===== config.mk =====
export PLATFORM = asap7
export DESIGN_NAME = fifo_wr_arbiter
export DESIGN_NICKNAME = d
export VERILOG_FILES = /design/src/rtl/fifo_wr_arbiter.sv
export SDC_FILE = /design/constraint.sdc
export NUM_CORES = 1
export LEC_CHECK = 0
export BUFFER_PORTS_ARGS = -buffer_cell BUFx4_ASAP7_75t_R
export CORE_ASPECT_RATIO = 1.5
export CORE_MARGIN = 1
export CORE_UTILIZATION = 46
export CORNER = BC
export DETAILED_ROUTE_END_ITERATION = 8
export PLACE_DENSITY = 0.77
export SYNTH_ARGS = -nofsm -noshare
export SYNTH_HDL_FRONTEND = slang
export SYNTH_SLANG_ARGS = --single-unit

===== constraint.sdc =====
# times in ps, capacitances in fF
create_clock -name CLK -period 170 [get_ports CLK]
set_input_delay 34 -clock CLK [delete_from_list [all_inputs] [get_ports CLK]]
set_output_delay 34 -clock CLK [all_outputs]
set_load 2 [all_outputs]

===== src/rtl/fifo_wr_arbiter.sv =====
// fifo_wr_arbiter: round-robin arbiter sharing one FIFO write port between a
// single-byte requester (A) and a two-byte requester (B) whose bytes stay back-to-back.
module fifo_wr_arbiter #(
    parameter int DATA_WIDTH = 8
) (
    input  logic                    CLK,
    input  logic                    RST_n,
    input  logic                    req_a,
    input  logic [DATA_WIDTH-1:0]   data_a,
    output logic                    gnt_a,
    input  logic                    req_b,
    input  logic [2*DATA_WIDTH-1:0] data_b,
    output logic                    gnt_b,
    input  logic                    wfull,
    output logic                    winc,
    output logic [DATA_WIDTH-1:0]   wdata,
    output logic                    busy
);
    typedef enum logic [1:0] {IDLE, WR_LO, WR_HI} state_t;

    state_t                  state_q, state_d;
    logic                    prio_q, prio_d;
    logic                    src_q, src_d;
    logic [2*DATA_WIDTH-1:0] hold_q, hold_d;

    always_ff @(posedge CLK or negedge RST_n) begin
        if (!RST_n) begin
            state_q <= IDLE;
            prio_q  <= 1'b0;
            src_q   <= 1'b0;
            hold_q  <= '0;
        end else begin
            state_q <= state_d;
            prio_q  <= prio_d;
            src_q   <= src_d;
            hold_q  <= hold_d;
        end
    end

    always_comb begin
        case (state_q)
            IDLE:    state_d = (gnt_a || gnt_b) ? WR_LO : IDLE;
            WR_LO:   state_d = wfull ? WR_LO : (src_q ? WR_HI : IDLE);
            WR_HI:   state_d = wfull ? WR_HI : IDLE;
            default: state_d = IDLE;
        endcase
    end

    // prio/src: 0 names A, 1 names B; priority passes to whoever was not granted
    always_comb begin
        hold_d = gnt_a ? {{DATA_WIDTH{1'b0}}, data_a} : (gnt_b ? data_b : hold_q);
        src_d  = (gnt_a || gnt_b) ? gnt_b : src_q;
        prio_d = (gnt_a || gnt_b) ? gnt_a : prio_q;
    end

    // Grants are gated by reset so every output reads 0 while RST_n is low
    always_comb begin
        gnt_a = RST_n && (state_q == IDLE) && req_a && (!req_b || !prio_q);
        gnt_b = RST_n && (state_q == IDLE) && req_b && (!req_a || prio_q);
        winc  = ((state_q == WR_LO) || (state_q == WR_HI)) && !wfull;
        wdata = (state_q == WR_LO) ? hold_q[DATA_WIDTH-1:0] :
                (state_q == WR_HI) ? hold_q[2*DATA_WIDTH-1:DATA_WIDTH] : '0;
        busy  = (state_q != IDLE);
    end
endmodule

===== asap7_excerpts/config.mk =====
# Excerpt of asap7/config.mk
# The design's config.mk overrides what is set with ?=.
export DONT_USE_CELLS          = *x1p*_ASAP7* *xp*_ASAP7*
export DONT_USE_CELLS          += SDF* ICG*
export IO_PLACER_H             ?= M4
export IO_PLACER_V             ?= M5
export MIN_ROUTING_LAYER       ?= M2
export MIN_CLK_ROUTING_LAYER   ?= M4
export MAX_ROUTING_LAYER       ?= M7

===== asap7_excerpts/tech.lef =====
# Excerpt of asap7/lef/asap7_tech_1x_201209.lef
LAYER M1
  TYPE ROUTING ;
  DIRECTION VERTICAL ;
  PITCH 0.036 ;
  WIDTH 0.018 ;
END M1
LAYER M2
  TYPE ROUTING ;
  DIRECTION HORIZONTAL ;
  WIDTH 0.018 ;
  PITCH 0.045 0.036 ;
END M2
LAYER M3
  TYPE ROUTING ;
  DIRECTION VERTICAL ;
  PITCH 0.036 ;
  WIDTH 0.018 ;
END M3
LAYER M4
  TYPE ROUTING ;
  DIRECTION HORIZONTAL ;
  PITCH 0.048 ;
  WIDTH 0.024 ;
END M4
LAYER M5
  TYPE ROUTING ;
  DIRECTION VERTICAL ;
  PITCH 0.048 ;
  WIDTH 0.024 ;
END M5
LAYER M6
  TYPE ROUTING ;
  DIRECTION HORIZONTAL ;
  PITCH 0.064 ;
  WIDTH 0.032 ;
END M6
LAYER M7
  TYPE ROUTING ;
  DIRECTION VERTICAL ;
  PITCH 0.064 ;
  WIDTH 0.032 ;
  TYPE ROUTING ;
  DIRECTION VERTICAL ;
END M7
# Excerpt of asap7/lef/asap7sc7p5t_28_R_1x_220121a.lef
SITE asap7sc7p5t
  CLASS CORE ;
  SIZE 0.054 BY 0.270 ;
END asap7sc7p5t

===== asap7_excerpts/setRC.tcl =====
# Excerpt of asap7/setRC.tcl
# kohm/um and fF/um, for estimates until the routed wires are extracted.
set_layer_rc -layer M2 -resistance 4.62311E-02 -capacitance 1.84542E-01
set_layer_rc -layer M3 -resistance 3.63251E-02 -capacitance 1.53955E-01
set_layer_rc -layer M4 -resistance 2.03083E-02 -capacitance 1.89434E-01
set_layer_rc -layer M5 -resistance 1.93005E-02 -capacitance 1.71593E-01
set_layer_rc -layer M6 -resistance 1.18619E-02 -capacitance 1.76146E-01
set_layer_rc -layer M7 -resistance 1.25311E-02 -capacitance 1.47030E-01
set_wire_rc -signal -resistance 3.23151E-02 -capacitance 1.73323E-01
set_wire_rc -clock -resistance 5.13971E-02 -capacitance 1.44549E-01

===== asap7_excerpts/cells.lib =====
/* Excerpt of the cell library that the flow read, with its values unchanged. Cells: for some kinds
   of gate, the type with the most instances after synthesis of run 1. Some cells of the worst setup
   path after synthesis of run 1 are included. Some of that path's arcs have their delay table, with
   only the index points near the path's slews and loads. Where several tables fit an arc's edges,
   the slowest sets its delay; tables that set no delay on this path are left out. The other tables
   are samples, cut to their first index points. All files have the units and conditions of the
   first. Other cells, attributes and tables are omitted. */
/* asap7/lib/NLDM/asap7sc7p5t_INVBUF_RVT_FF_nldm_220122.lib.gz */
library (asap7sc7p5t_INVBUF_RVT_FF_nldm_211120) {
  delay_model : table_lookup;
  capacitive_load_unit (1,ff);
  leakage_power_unit : "1pW";
  time_unit : "1ps";
  voltage_unit : "1V";
  nom_temperature : 0;
  nom_voltage : 0.77;
  operating_conditions (PVT_0P77V_0C) {
    process : 1;
    temperature : 0;
    voltage : 0.77;
  }
  lu_table_template (delay_template_7x7_x1) {
    variable_1 : input_net_transition;
    variable_2 : total_output_net_capacitance;
  }
  cell (BUFx2_ASAP7_75t_R) {
    area : 0.0729;
    pin (Y) {
      direction : output;
      function : "A";
      timing () {
        related_pin : "A";
        timing_sense : positive_unate;
        timing_type : combinational;
        cell_fall (delay_template_7x7_x1) {
          index_1 ("5, 10, 20");
          index_2 ("11.52, 23.04");
          values ( \
            "26.363, 39.8217", \
            "27.9712, 41.4448", \
            "31.066, 44.5322" \
          );
        }
      }
    }
    pin (A) {
      direction : input;
      capacitance : 0.577042;
    }
  }
  cell (INVx1_ASAP7_75t_R) {
    area : 0.04374;
    pin (Y) {
      direction : output;
      function : "!A";
      timing () {
        related_pin : "A";
        timing_sense : negative_unate;
        timing_type : combinational;
        cell_fall (delay_template_7x7_x1) {
          index_1 ("20, 40, 80");
          index_2 ("1.44, 2.88, 5.76");
          values ( \
            "10.1602, 14.3589, 21.2492", \
            "13.0167, 18.6943, 27.2499", \
            "16.525, 24.021, 35.6269" \
          );
        }
      }
    }
    pin (A) {
      direction : input;
      capacitance : 0.683716;
    }
  }
}
/* asap7/lib/NLDM/asap7sc7p5t_OA_RVT_FF_nldm_211120.lib.gz */
library (asap7sc7p5t_OA_RVT_FF_nldm_211120) {
  lu_table_template (delay_template_7x7_x1) {
    variable_1 : input_net_transition;
    variable_2 : total_output_net_capacitance;
  }
  power_lut_template (power_template_7x7_x1) {
    variable_1 : input_transition_time;
    variable_2 : total_output_net_capacitance;
  }
  cell (OAI22x1_ASAP7_75t_R) {
    area : 0.1458;
    leakage_power () {
      value : 120.078;
    }
    pin (Y) {
      direction : output;
      function : "(!A1 * !A2) + (!B1 * !B2)";
      timing () {
        related_pin : "A2";
        timing_sense : negative_unate;
        timing_type : combinational;
        when : "(!A1 * B1 * !B2)";
        cell_rise (delay_template_7x7_x1) {
          index_1 ("10, 20, 40, 80");
          index_2 ("1.44, 2.88");
          values ( \
            "10.8412, 14.685", \
            "13.6362, 17.8157", \
            "17.5424, 22.951", \
            "22.9793, 29.9468" \
          );
        }
      }
      internal_power () {
        related_pin : "B2";
        when : "(!A1 * A2 * !B1)";
        rise_power (power_template_7x7_x1) {
          index_1 ("5, 10");
          index_2 ("0.72, 1.44");
          values ( \
            "0.504092, 0.50543", \
            "0.495454, 0.495867" \
          );
        }
      }
    }
    pin (A1) {
      direction : input;
      capacitance : 1.19764;
    }
    pin (A2) {
      direction : input;
      capacitance : 1.33519;
    }
    pin (B1) {
      direction : input;
      capacitance : 1.10439;
    }
    pin (B2) {
      direction : input;
      capacitance : 1.24926;
    }
  }
}
/* asap7/lib/NLDM/asap7sc7p5t_SIMPLE_RVT_FF_nldm_211120.lib.gz */
library (asap7sc7p5t_SIMPLE_RVT_FF_nldm_250407) {
  lu_table_template (delay_template_7x7) {
    variable_1 : input_net_transition;
    variable_2 : total_output_net_capacitance;
  }
  cell (NAND2x1_ASAP7_75t_R) {
    area : 0.08748;
    cell_leakage_power : 73.0228;
    leakage_power () {
      value : 73.0228;
    }
    pin (Y) {
      direction : output;
      function : "(!A) + (!B)";
    }
    pin (A) {
      direction : input;
      capacitance : 1.07898;
    }
    pin (B) {
      direction : input;
      capacitance : 1.08055;
    }
  }
  cell (OR2x2_ASAP7_75t_R) {
    area : 0.08748;
    pin (Y) {
      direction : output;
      function : "(A) + (B)";
      timing () {
        related_pin : "B";
        timing_sense : positive_unate;
        timing_type : combinational;
        cell_fall (delay_template_7x7) {
          index_1 ("10, 20");
          index_2 ("1.44, 2.88, 5.76");
          values ( \
            "17.7157, 20.1673, 24.2669", \
            "20.7449, 23.1828, 27.2918" \
          );
        }
      }
    }
    pin (A) {
      direction : input;
      capacitance : 0.574119;
    }
    pin (B) {
      direction : input;
      capacitance : 0.572042;
    }
  }
}
/* asap7/lib/NLDM/asap7sc7p5t_SEQ_RVT_FF_nldm_220123.lib */
library (asap7sc7p5t_SEQ_RVT_FF_nldm_220123) {
  power_lut_template (passive_power_template_7x1) {
    variable_1 : input_transition_time;
  }
  cell (DFFASRHQNx1_ASAP7_75t_R) {
    area : 0.37908;
    leakage_power () {
      value : 190.671;
    }
    pin (QN) {
      direction : output;
      function : "IQN";
    }
    pin (CLK) {
      direction : input;
      capacitance : 0.503152;
      internal_power () {
        when : "(!D * !RESETN * !SETN * !QN)";
        rise_power (passive_power_template_7x1) {
          index_1 ("5, 10");
          values ( \
            "0.3345, 0.32966" \
          );
        }
      }
    }
    pin (D) {
      direction : input;
      capacitance : 0.623429;
    }
    pin (RESETN) {
      direction : input;
      capacitance : 0.802909;
    }
    pin (SETN) {
      direction : input;
      capacitance : 1.16446;
    }
    ff (IQN,IQNN) {
      clear : "!SETN";
      clocked_on : "CLK";
      next_state : "!D";
      preset : "!RESETN";
    }
  }
}

**Use of the excerpt's cells after synthesis of run 1**

Cells by type:

| cell type | count | total area (um^2) |
|---|---|---|
| DFFASRHQNx1 | 20 | 7.582 |
| NAND2x1 | 12 | 1.050 |
| OAI22x1 | 8 | 1.166 |
| INVx1 | 5 | 0.219 |
| BUFx2 | 3 | 0.219 |
| OR2x2 | 1 | 0.087 |
| other types (20) | 48 | 5.540 |
| total | 97 | 15.863 |

**Worst setup path after synthesis of run 1, arc by arc**

Ideal clock, no wire load.

- Path kind: reg-to-output
- Clock arrival at the launching flip-flop: 0.0 ps

Arcs:

| cell type | pins | edge in and out | input slew (ps) | load capacitance (fF) | cell delay (ps) |
|---|---|---|---|---|---|
| DFFASRHQNx1 | CLK -> QN | rise -> rise | 0.0 | 4.58 | 50.5 |
| INVx1 | A -> Y | rise -> fall | 37.1 | 2.25 | 15.7 |
| OR2x2 | B -> Y | fall -> fall | 19.4 | 0.58 | 19.1 |
| BUFx2 | A -> Y | fall -> fall | 6.1 | 12.99 | 28.4 |
| OAI22x1 | A2 -> Y | fall -> rise | 34.8 | 2.00 | 18.5 |

- Arrival time: 132.2 ps
- Data required time: 136.0 ps
- Setup slack: 3.8 ps

==> results of run 1 <==
[registers in the layout, indices dropped and copies added (netlist names)]
| register | count |
|---|---|
| state_q | 2 |
| hold_q | 16 |
| src_q | 1 |
| prio_q | 1 |
[routing by layer]
metal / part of all wire [%] / GRT usage (%) / vias up
M6: 0 / 0 / 0
M5: 3.9 / 2.86 / 0
M4: 11 / 3.35 / 27
M3: 57 / 16.4 / 82
M2: 28 / 14.2 / 689
M7: 0 / 0 / -
M1: - / - / 481
[final timing paths]
path | startpoint | to | slack (ps)
setup / recovery | state_q[1] | hold_q[10] | -25
hold / removal | data_a[3] | hold_q[3] | 17
setup reg to reg | state_q[1] | hold_q[10] | -25
hold reg to reg | src_q | src_q | 39
max in group asynchronous | RST_n | hold_q[1] | 137
min in group asynchronous | RST_n | hold_q[8] | 21
[what timing repair did]
action,in CTS,in global routing
pin swaps,11,12
setup buffers,10,3
endpoints found under the setup margin,27,30
gates cloned,2,1
gates resized for setup,30,14
[report_power, final]
group | leakage [µW] | switching, µW | internal [µW]
Sequential | 0.00234 | 91.9 | 310
Clock | 0.000130 | 50.6 | 24.2
Combinational | 0.0128 | 285 | 425
[layout make-up]
cell class                      count  area [µm²]
Timing Repair Buffer               63        7.23
Fill cell                         155        7.86
Sequential cell                    20        7.58
Clock buffer                        3       0.219
Multi-Input combinational cell     63        7.68
Tie cell                           20       0.875
Tap cell                           52        1.52
Inverter                            7       0.394
[stage by stage]
stage | worst slack [ps] | TNS, ps | std cells | total power [µW] | util (%)
finish | -25.4 | -603 | 228 | 1190 | 76.4
global route | -30.1 | -752 | 228 | 1220 | 76.4
CTS | -22.3 | -414 | 224 | 1130 | 73.4
detailed placement | -1.64 | -15.9 | 210 | 957 | 67.2
global placement | -0.229 | -0.229 | 210 | 949 | 67.2
floorplan | 3.78 | 0 | 116 | 782 | -
[cells in the final DEF, fill, tap and decap left out, drive strengths merged, types with 3 or more instances in the layout]
master / n
OAI22: 8
DFFASRHQN: 20
TIEHI: 20
NOR2: 6
AO21: 7
BUF: 66
INV: 7
OA22: 6
OA211: 8
OR3: 3
NAND2: 12
[logic make-up (layout without fill, tap and decap cells)]
family,Yosys count,in the layout,synth area share (%)
buf+inv,14,73,7.54
flops,20,20,47.8
compound gates,37,37,29.2
other cells,1,20,0.276
simple gates,25,26,15.2
==> impl_metrics.json, run 1 <==
{
  "r2r_cells": 8,
  "path_delay_family": "buffers and inverters",
  "yosysMostFrequentCell": "DFFASRHQNx1",
  "wl_m4_um": 42,
  "dp_hpwl_um": 259,
  "clk_pin_slew_ps": 24,
  "async_reset_ff_share_pct": 100,
  "drv_cap": 0,
  "ir_drop_mv": 18.8,
  "antenna_left": 0,
  "worstMarginPinSlew_ps": 46.2,
  "cts-root-buf": "BUFx2",
  "rsz0062_at_grt": "yes",
  "synthTopCellsByCount": "DFFASRHQNx1, NAND2x1, OA211x2, OAI22x1, AO21x1",
  "tritoncts": "done",
  "syn-cell-area_um2": 15.9,
  "core-area_um2": 33.4,
  "power.leakage_uw": 0.0153,
  "critical_path_depth": 8,
  "cp-end-kind": "flop",
  "grt_pass1_vias": 1300,
  "path_common_cell": "BUFx3",
  "slowest_stage": "DFFASRHQNx1",
  "cp.required_ps": 191,
  "cp_cell_sequence": "BUFx3 > NAND3x2 > OR3x2 > BUFx3 > BUFx6f > BUFx12f > NAND2x2 > OA211x2",
  "crit_buf_inv": 4,
  "min_path_type": "in -> reg",
  "hold_ws_ps": 16.8,
  "path_class": "reg -> reg",
  "fp.dieArea_um2": 62.4,
  "grt_max_degree": 21,
  "cts_buffer_depth": 2,
  "whs_path_depth": 2,
  "violations": "setup timing",
  "synth_top_cell_by_area": "DFFASRHQNx1",
  "setup_viol": 30,
  "synth_top_area_share_pct": 47.8,
  "synth_area_leaders": "DFFASRHQNx1, OAI22x1, NAND2x1",
  "placed_cell_area_um2": 22.4,
  "gp_congestion": 0.513,
  "die_w_um": 6.79,
  "pin_count": 41,
  "clock-sinks": 20,
  "setup_ws_ps": -25.4,
  "cts_hold_buffers": 0,
  "grt_pass1_wl_um": 587,
  "critical_path.max_stage_delay_ps": 50,
  "cts.htree.levels": 1,
  "vias": 1279,
  "ys.flop_type": "DFFASRHQNx1",
  "nNetsFinal": 207,
  "die_height_um": 9.19,
  "final_max_slew_viol_count": 0,
  "final_cell_area_um2": 25.5,
  "netlist_instances": 97,
  "routed_via_density": 5.61,
  "status": "finished, violations left",
  "powerDensity_nw_per_um2": 46600,
  "drtIter0Drc": 33,
  "drt-pass1-iter-count": 4,
  "fin_crit_ps": 195,
  "initial_core_util_pct": 47.6,
  "portBuffers": 40,
  "wl_m3_um": 221,
  "track_usage_pct": 7.62,
  "worstSetupStartpointType": "flop",
  "wl_um": 386,
  "syn_area_per_cell_um2": 0.164,
  "synth_seq_cells": 20,
  "arrival_ps": 216,
  "clock_skew_ps": 2.85,
  "diodes": 0,
  "m2Wirelength_um": 107,
  "post_route_cells_drive_above_1_share_pct": 56.3,
  "post-route-drc-count": 0,
  "max_freq_mhz": 5120,
  "hold_viol": 0,
  "synth_cell_types": 26,
  "wl_per_cell_um": 1.69,
  "globalRouteOverflowTotal": 0,
  "ys_warn_count": 1,
  "rows": 26,
  "area_growth_syn_to_layout_pct": 60.8,
  "clk_latency_ps": 33,
  "slew_headroom_pct": 85.6,
  "crit_fanout": 6,
  "cts-buffers-inserted": 3,
  "min_period_over_period_pct": 115,
  "synth-seq-area-share_pct": 47.8
}
No activity file was read; power rests on OpenSTA's default activity.
==> run 2: changes to the inputs <==
--- a/config.mk
+++ b/config.mk
@@ -12,6 +12,7 @@
 export CORNER = BC
 export DETAILED_ROUTE_END_ITERATION = 8
 export PLACE_DENSITY = 0.77
+export SETUP_SLACK_MARGIN = 15.0
 export SYNTH_ARGS = -nofsm -noshare
 export SYNTH_HDL_FRONTEND = slang
 export SYNTH_SLANG_ARGS = --single-unit
==> run 2 against run 1 <==
The run still ends with setup timing unresolved. Via count up 4.3%. Utilization increased by 3.5 points. Critical path depth shrank 3. First-iteration DRC count rose by 42%. Clock skew is 0.11 ps higher. Register-to-register slack gained 4 ps. Wire length rose by 2.3%. Flip-flop and latch count unchanged. Non-clock buffer count grew 5. Die area stayed put. Cell count up 2.6%. Worst setup slack gained 2.2 ps. Critical endpoint is now gnt_b. Highest routed layer unchanged.
==> impl_metrics.json, run 2 (synthesized netlist as in run 1, its figures left out) <==
{
  "status": "finished, violations left",
  "violations": "setup timing",
  "initial_core_util_pct": 47.6,
  "hold_ws_ps": 15.0,
  "r2r_cells": 10,
  "pin_count": 41,
  "grt_pass1_wl_um": 593,
  "clock_skew_ps": 2.96,
  "m2Wirelength_um": 116,
  "wl_m4_um": 41,
  "hold_viol": 0,
  "cp-endpoint": "gnt_b",
  "min_period_over_period_pct": 114,
  "drt-pass1-iter-count": 3,
  "power.leakage_uw": 0.0171,
  "top_layer": "M5",
  "crit_start": "state_q[0]",
  "largest_reg_flops": 16,
  "dp_hpwl_um": 258,
  "wl_per_cell_um": 1.69,
  "ir_drop_mv": 14.2,
  "arrival_ps": 159,
  "die_height_um": 9.19,
  "reg_top3": "hold_q x16, state_q x2",
  "wl_m3_um": 213,
  "vias": 1334,
  "grt_pass1_vias": 1306,
  "placed_cells_incl_taps": 212,
  "post_route_cells_drive_above_1_share_pct": 59.9,
  "wl_um": 395,
  "fp.dieArea_um2": 62.4,
  "slew_headroom_pct": 85.0,
  "worstMarginPinSlew_ps": 48.0,
  "cts-root-buf": "BUFx2",
  "fin_cells": 234,
  "mostFrequentLayoutCells": "BUFx4, DFFASRHQNx1, TIEHIx1, BUFx6f, BUFx3",
  "layout_commonest_cell": "BUFx4",
  "cts_buffer_depth": 2,
  "max_freq_mhz": 5170,
  "globalRouteOverflowTotal": 0,
  "routed_via_density": 5.70,
  "tritoncts": "done",
  "power_uw": 1250,
  "r2r-end": "hold_q[1]",
  "drtIter0Drc": 47,
  "internal_power_uw": 796,
  "nNetsFinal": 212,
  "fillers": 159,
  "cp.required_ps": 136,
  "worstSetupStartpointType": "flop",
  "cts-buffers-inserted": 3,
  "die_w_um": 6.79,
  "drv_cap": 0,
  "pwr-share-seq_pct": 32.4,
  "rsz0062_at_grt": "yes",
  "gp_congestion": 0.496,
  "track_usage_pct": 7.68,
  "area_growth_syn_to_layout_pct": 68.0,
  "ff_latch_area_um2": 7.58,
  "setup_viol": 31,
  "core-area_um2": 33.4,
  "p_sw_uw": 456,
  "combPwrFrac_pct": 60.7,
  "r2r_slack_ps": -21,
  "portBuffers": 40,
  "path_class": "reg -> out",
  "rows": 26,
  "clock-sinks": 20,
  "pwr-share-clk_pct": 6.9,
  "cp-end-kind": "output pin",
  "dp_slack_ps": 0.131,
  "antenna_left": 0,
  "crit_fanout": 2,
  "multi_input_area_um2": 7.92,
  "p_sw_share_pct": 36.4,
  "r2r_start": "state_q[0]",
  "top_register": "hold_q",
  "cts.htree.levels": 1,
  "setup_tns_ps": -574,
  "post-route-drc-count": 0,
  "final_max_slew_viol_count": 0,
  "clk_latency_ps": 35,
  "powerDensity_nw_per_um2": 47000,
  "setup_ws_ps": -23.3,
  "min_path_type": "in -> reg",
  "fin_crit_ps": 193,
  "diodes": 0,
  "clk_pin_slew_ps": 27,
  "grt_max_degree": 21
}
-- run 2: what timing repair did --
action                                 in CTS  in global routing
setup buffers                              10                  5
endpoints found under the hold margin       0                  0
resized for setup                          34                 19
pin swaps                                  12                 22
cloned                                      3                  0
hold buffers                                0                  0
setup endpoints to repair                  28                 31
-- run 2: worst min-delay path by stage --
stage / from / depth (start not counted) / end
4_1_cts: data_a[3] / 2 / hold_q[3]
5_1_grt: data_a[3] / 2 / hold_q[3]
6_report: data_a[4] / 2 / hold_q[4]
2_1_floorplan: RST_n / 0 / hold_q[0]
3_5_place_dp: src_q / 1 / src_q
3_3_place_gp: src_q / 1 / src_q
-- run 2: power by group through the flow --
| stage | clock (µW) | combinational, µW | sequential [µW] |
|---|---|---|---|
| 4_1_cts | 86.9 | 681 | 392 |
| 5_1_grt | 93.0 | 784 | 410 |
| 3_3_place_gp | 0 | 554 | 401 |
| 3_5_place_dp | 0 | 559 | 403 |
| 6_report | 86.2 | 761 | 405 |
| 2_1_floorplan | 0 | 392 | 394 |
-- run 2: final cells by class --
class / instances / area share [%]
tap: 52 / 5.69
sequential: 20 / 28.4
clock inverter: 1 / 0.274
timing repair buffer: 68 / 30.3
multi-input combinational: 63 / 29.7
inverter: 7 / 1.48
tie: 20 / 3.28
clock buffer: 3 / 0.821
-- run 2: layer usage --
| metal | GRT usage (%) | vias up |
|---|---|---|
| M6 | 0 | 0 |
| M1 | - | 492 |
| M7 | 0 | - |
| M5 | 4.17 | 0 |
| M4 | 2.56 | 24 |
| M3 | 15.6 | 97 |
| M2 | 15.1 | 721 |
-- run 2: metrics by stage --
step | util, % | cell area (µm²)
6_report | 79.9 | 26.7
2_1_floorplan | - | 16.8
3_3_place_gp | 67.9 | 22.7
5_1_grt | 79.9 | 26.7
3_5_place_dp | 67.9 | 22.7
4_1_cts | 75.7 | 25.3
-- run 2: critical path, cell delays in order, from the launching register on --
cell,delay [ps]
DFFASRHQNx1,49
BUFx3,19
NAND3x2,8
OR3x2,27
INVx3,8
BUFx6f,12
==> run 3: changes to the inputs <==
--- a/config.mk
+++ b/config.mk
@@ -6,12 +6,14 @@
 export NUM_CORES = 1
 export LEC_CHECK = 0
 export BUFFER_PORTS_ARGS = -buffer_cell BUFx4_ASAP7_75t_R
+export CELL_PAD_IN_SITES_DETAIL_PLACEMENT = 1
+export CELL_PAD_IN_SITES_GLOBAL_PLACEMENT = 2
 export CORE_ASPECT_RATIO = 1.5
 export CORE_MARGIN = 1
-export CORE_UTILIZATION = 46
+export CORE_UTILIZATION = 30
 export CORNER = BC
 export DETAILED_ROUTE_END_ITERATION = 8
-export PLACE_DENSITY = 0.77
+export PLACE_DENSITY_LB_ADDON = 0.1
 export SETUP_SLACK_MARGIN = 15.0
 export SYNTH_ARGS = -nofsm -noshare
 export SYNTH_HDL_FRONTEND = slang
==> run 3 against run 2 <==
The run still ends with setup timing unresolved. Worst setup slack improved by 0.32 ps. Clock power fell by 9.9%. Utilization fell by 29 points. Total power fell by 5.4%. Maximum frequency rose by 0.17%. Cell count rose by 2.1%. Via count fell by 5.3%. Register-to-register slack barely moved. Global-route usage fell by 1.7 points. Critical endpoint unchanged.
==> impl_metrics.json, run 3 (synthesized netlist as in run 1, its figures left out) <==
{
  "reg_top3": "hold_q x16, state_q x2",
  "m2Wirelength_um": 134,
  "ir_drop_mv": 15.1,
  "vias": 1263,
  "placed_cells_incl_taps": 224,
  "mostFrequentLayoutCells": "BUFx4, DFFASRHQNx1, TIEHIx1, BUFx4f, BUFx6f",
  "pin_count": 41,
  "die_height_um": 10.9,
  "arrival_ps": 159,
  "grt_max_degree": 21,
  "violations": "setup timing",
  "drv_cap": 0,
  "top_register": "hold_q",
  "cts.htree.levels": 1,
  "drtIter0Drc": 43,
  "cts_buffer_depth": 2,
  "post-route-drc-count": 0,
  "top_layer": "M5",
  "power_uw": 1180,
  "cp.required_ps": 136,
  "initial_core_util_pct": 31.2,
  "pwr-share-clk_pct": 6.6,
  "routed_via_density": 5.28,
  "globalRouteOverflowTotal": 0,
  "slew_headroom_pct": 82.6,
  "min_path_type": "in -> reg",
  "max_freq_mhz": 5180,
  "internal_power_uw": 755,
  "fin_crit_ps": 193,
  "path_class": "reg -> out",
  "tritoncts": "done",
  "status": "finished, violations left",
  "final_util_pct": 51.0,
  "antenna_left": 0,
  "diodes": 0,
  "wl_per_cell_um": 1.78,
  "nNetsFinal": 206,
  "cp-end-kind": "output pin",
  "wl_m3_um": 231,
  "post_route_cells_drive_above_1_share_pct": 56.0,
  "area_growth_syn_to_layout_pct": 63.6,
  "clk_latency_ps": 34,
  "hold_viol": 0,
  "clock-sinks": 20,
  "largest_reg_flops": 16,
  "final_max_slew_viol_count": 0,
  "setup_viol": 29,
  "core-area_um2": 50.9,
  "drt-pass1-iter-count": 2,
  "gp_congestion": 0.501,
  "clk_pin_slew_ps": 24,
  "worstMarginPinSlew_ps": 55.8,
  "powerDensity_nw_per_um2": 45600,
  "setup_ws_ps": -23.0,
  "p_sw_uw": 430,
  "die_w_um": 7.94,
  "track_usage_pct": 6.01,
  "power.leakage_uw": 0.0155,
  "fp.dieArea_um2": 86.6,
  "p_sw_share_pct": 36.3,
  "worstSetupStartpointType": "flop",
  "rows": 32,
  "grt_pass1_vias": 1329,
  "grt_pass1_wl_um": 642,
  "clock_skew_ps": 2.11,
  "fin_cells": 239,
  "rsz0062_at_grt": "yes",
  "crit_fanout": 2,
  "cts-buffers-inserted": 3,
  "wl_m4_um": 42,
  "cts-root-buf": "BUFx2",
  "min_period_over_period_pct": 114,
  "wl_um": 425,
  "layout_commonest_cell": "BUFx4",
  "portBuffers": 40,
  "pwr-share-seq_pct": 33.8,
  "dp_slack_ps": -1.00,
  "dp_hpwl_um": 294,
  "combPwrFrac_pct": 59.7
}
[run 3: per-layer routing]
metal  vias to the layer above  GRT usage [%]
M1                         479              -
M3                          71           12.6
M6                           0              0
M7                           -              0
M4                          21           2.66
M5                           0           2.15
M2                         692           11.9
[run 3: path summary, 6_finish.rpt]
path | start | to | slack (ps) | cells past startpoint
setup / recovery | state_q[0] | gnt_b | -23 | 5
hold / removal | data_a[7] | hold_q[7] | 16 | 2
setup reg to reg | state_q[0] | hold_q[9] | -23 | 8
hold reg to reg | src_q | src_q | 38 | 1
max in group asynchronous | RST_n | hold_q[5] | 135 | 2
min in group asynchronous | RST_n | hold_q[8] | 16 | 2
[run 3: power by group through the flow]
stage | combinational [µW] | clock [µW] | sequential, µW
after floorplan | 392 | 0 | 394
after global placement | 574 | 0 | 396
after detailed placement | 581 | 0 | 396
after CTS | 657 | 78.2 | 390
after global routing | 733 | 82.4 | 406
final | 707 | 77.7 | 400
[run 3: per-stage QoR]
step | hold slack (ps) | setup TNS, ps | cell area [µm²]
4_1_cts | 16.0 | -336 | 24.6
2_1_floorplan | 17.1 | 0 | 16.8
6_report | 16.1 | -521 | 26.0
3_3_place_gp | 38.0 | 0 | 23.0
3_5_place_dp | 38.6 | -1.00 | 23.0
5_1_grt | 15.3 | -633 | 26.0
[run 3: layout make-up]
type,count,area (µm²)
tie,20,0.875
clock buffer,3,0.219
timing repair buffer,62,7.29
tap,64,1.87
multi-input combinational,63,7.73
inverter,7,0.394
fill,341,24.9
sequential,20,7.58
[run 3: what timing repair did]
item | 4_1_cts | 5_1_grt
setup buffers | 5 | 3
cloned | 2 | 2
hold buffers | 0 | 0
setup endpoints to repair | 28 | 31
resized for setup | 26 | 19
pin swaps | 13 | 8
[run 3: worst max-delay path: stages, from the launching register on]
cell and delay, ps:
DFFASRHQNx1 48, BUFx3 19, NAND3x2 7, OR3x2 28, INVx4 8, BUFx6f 12
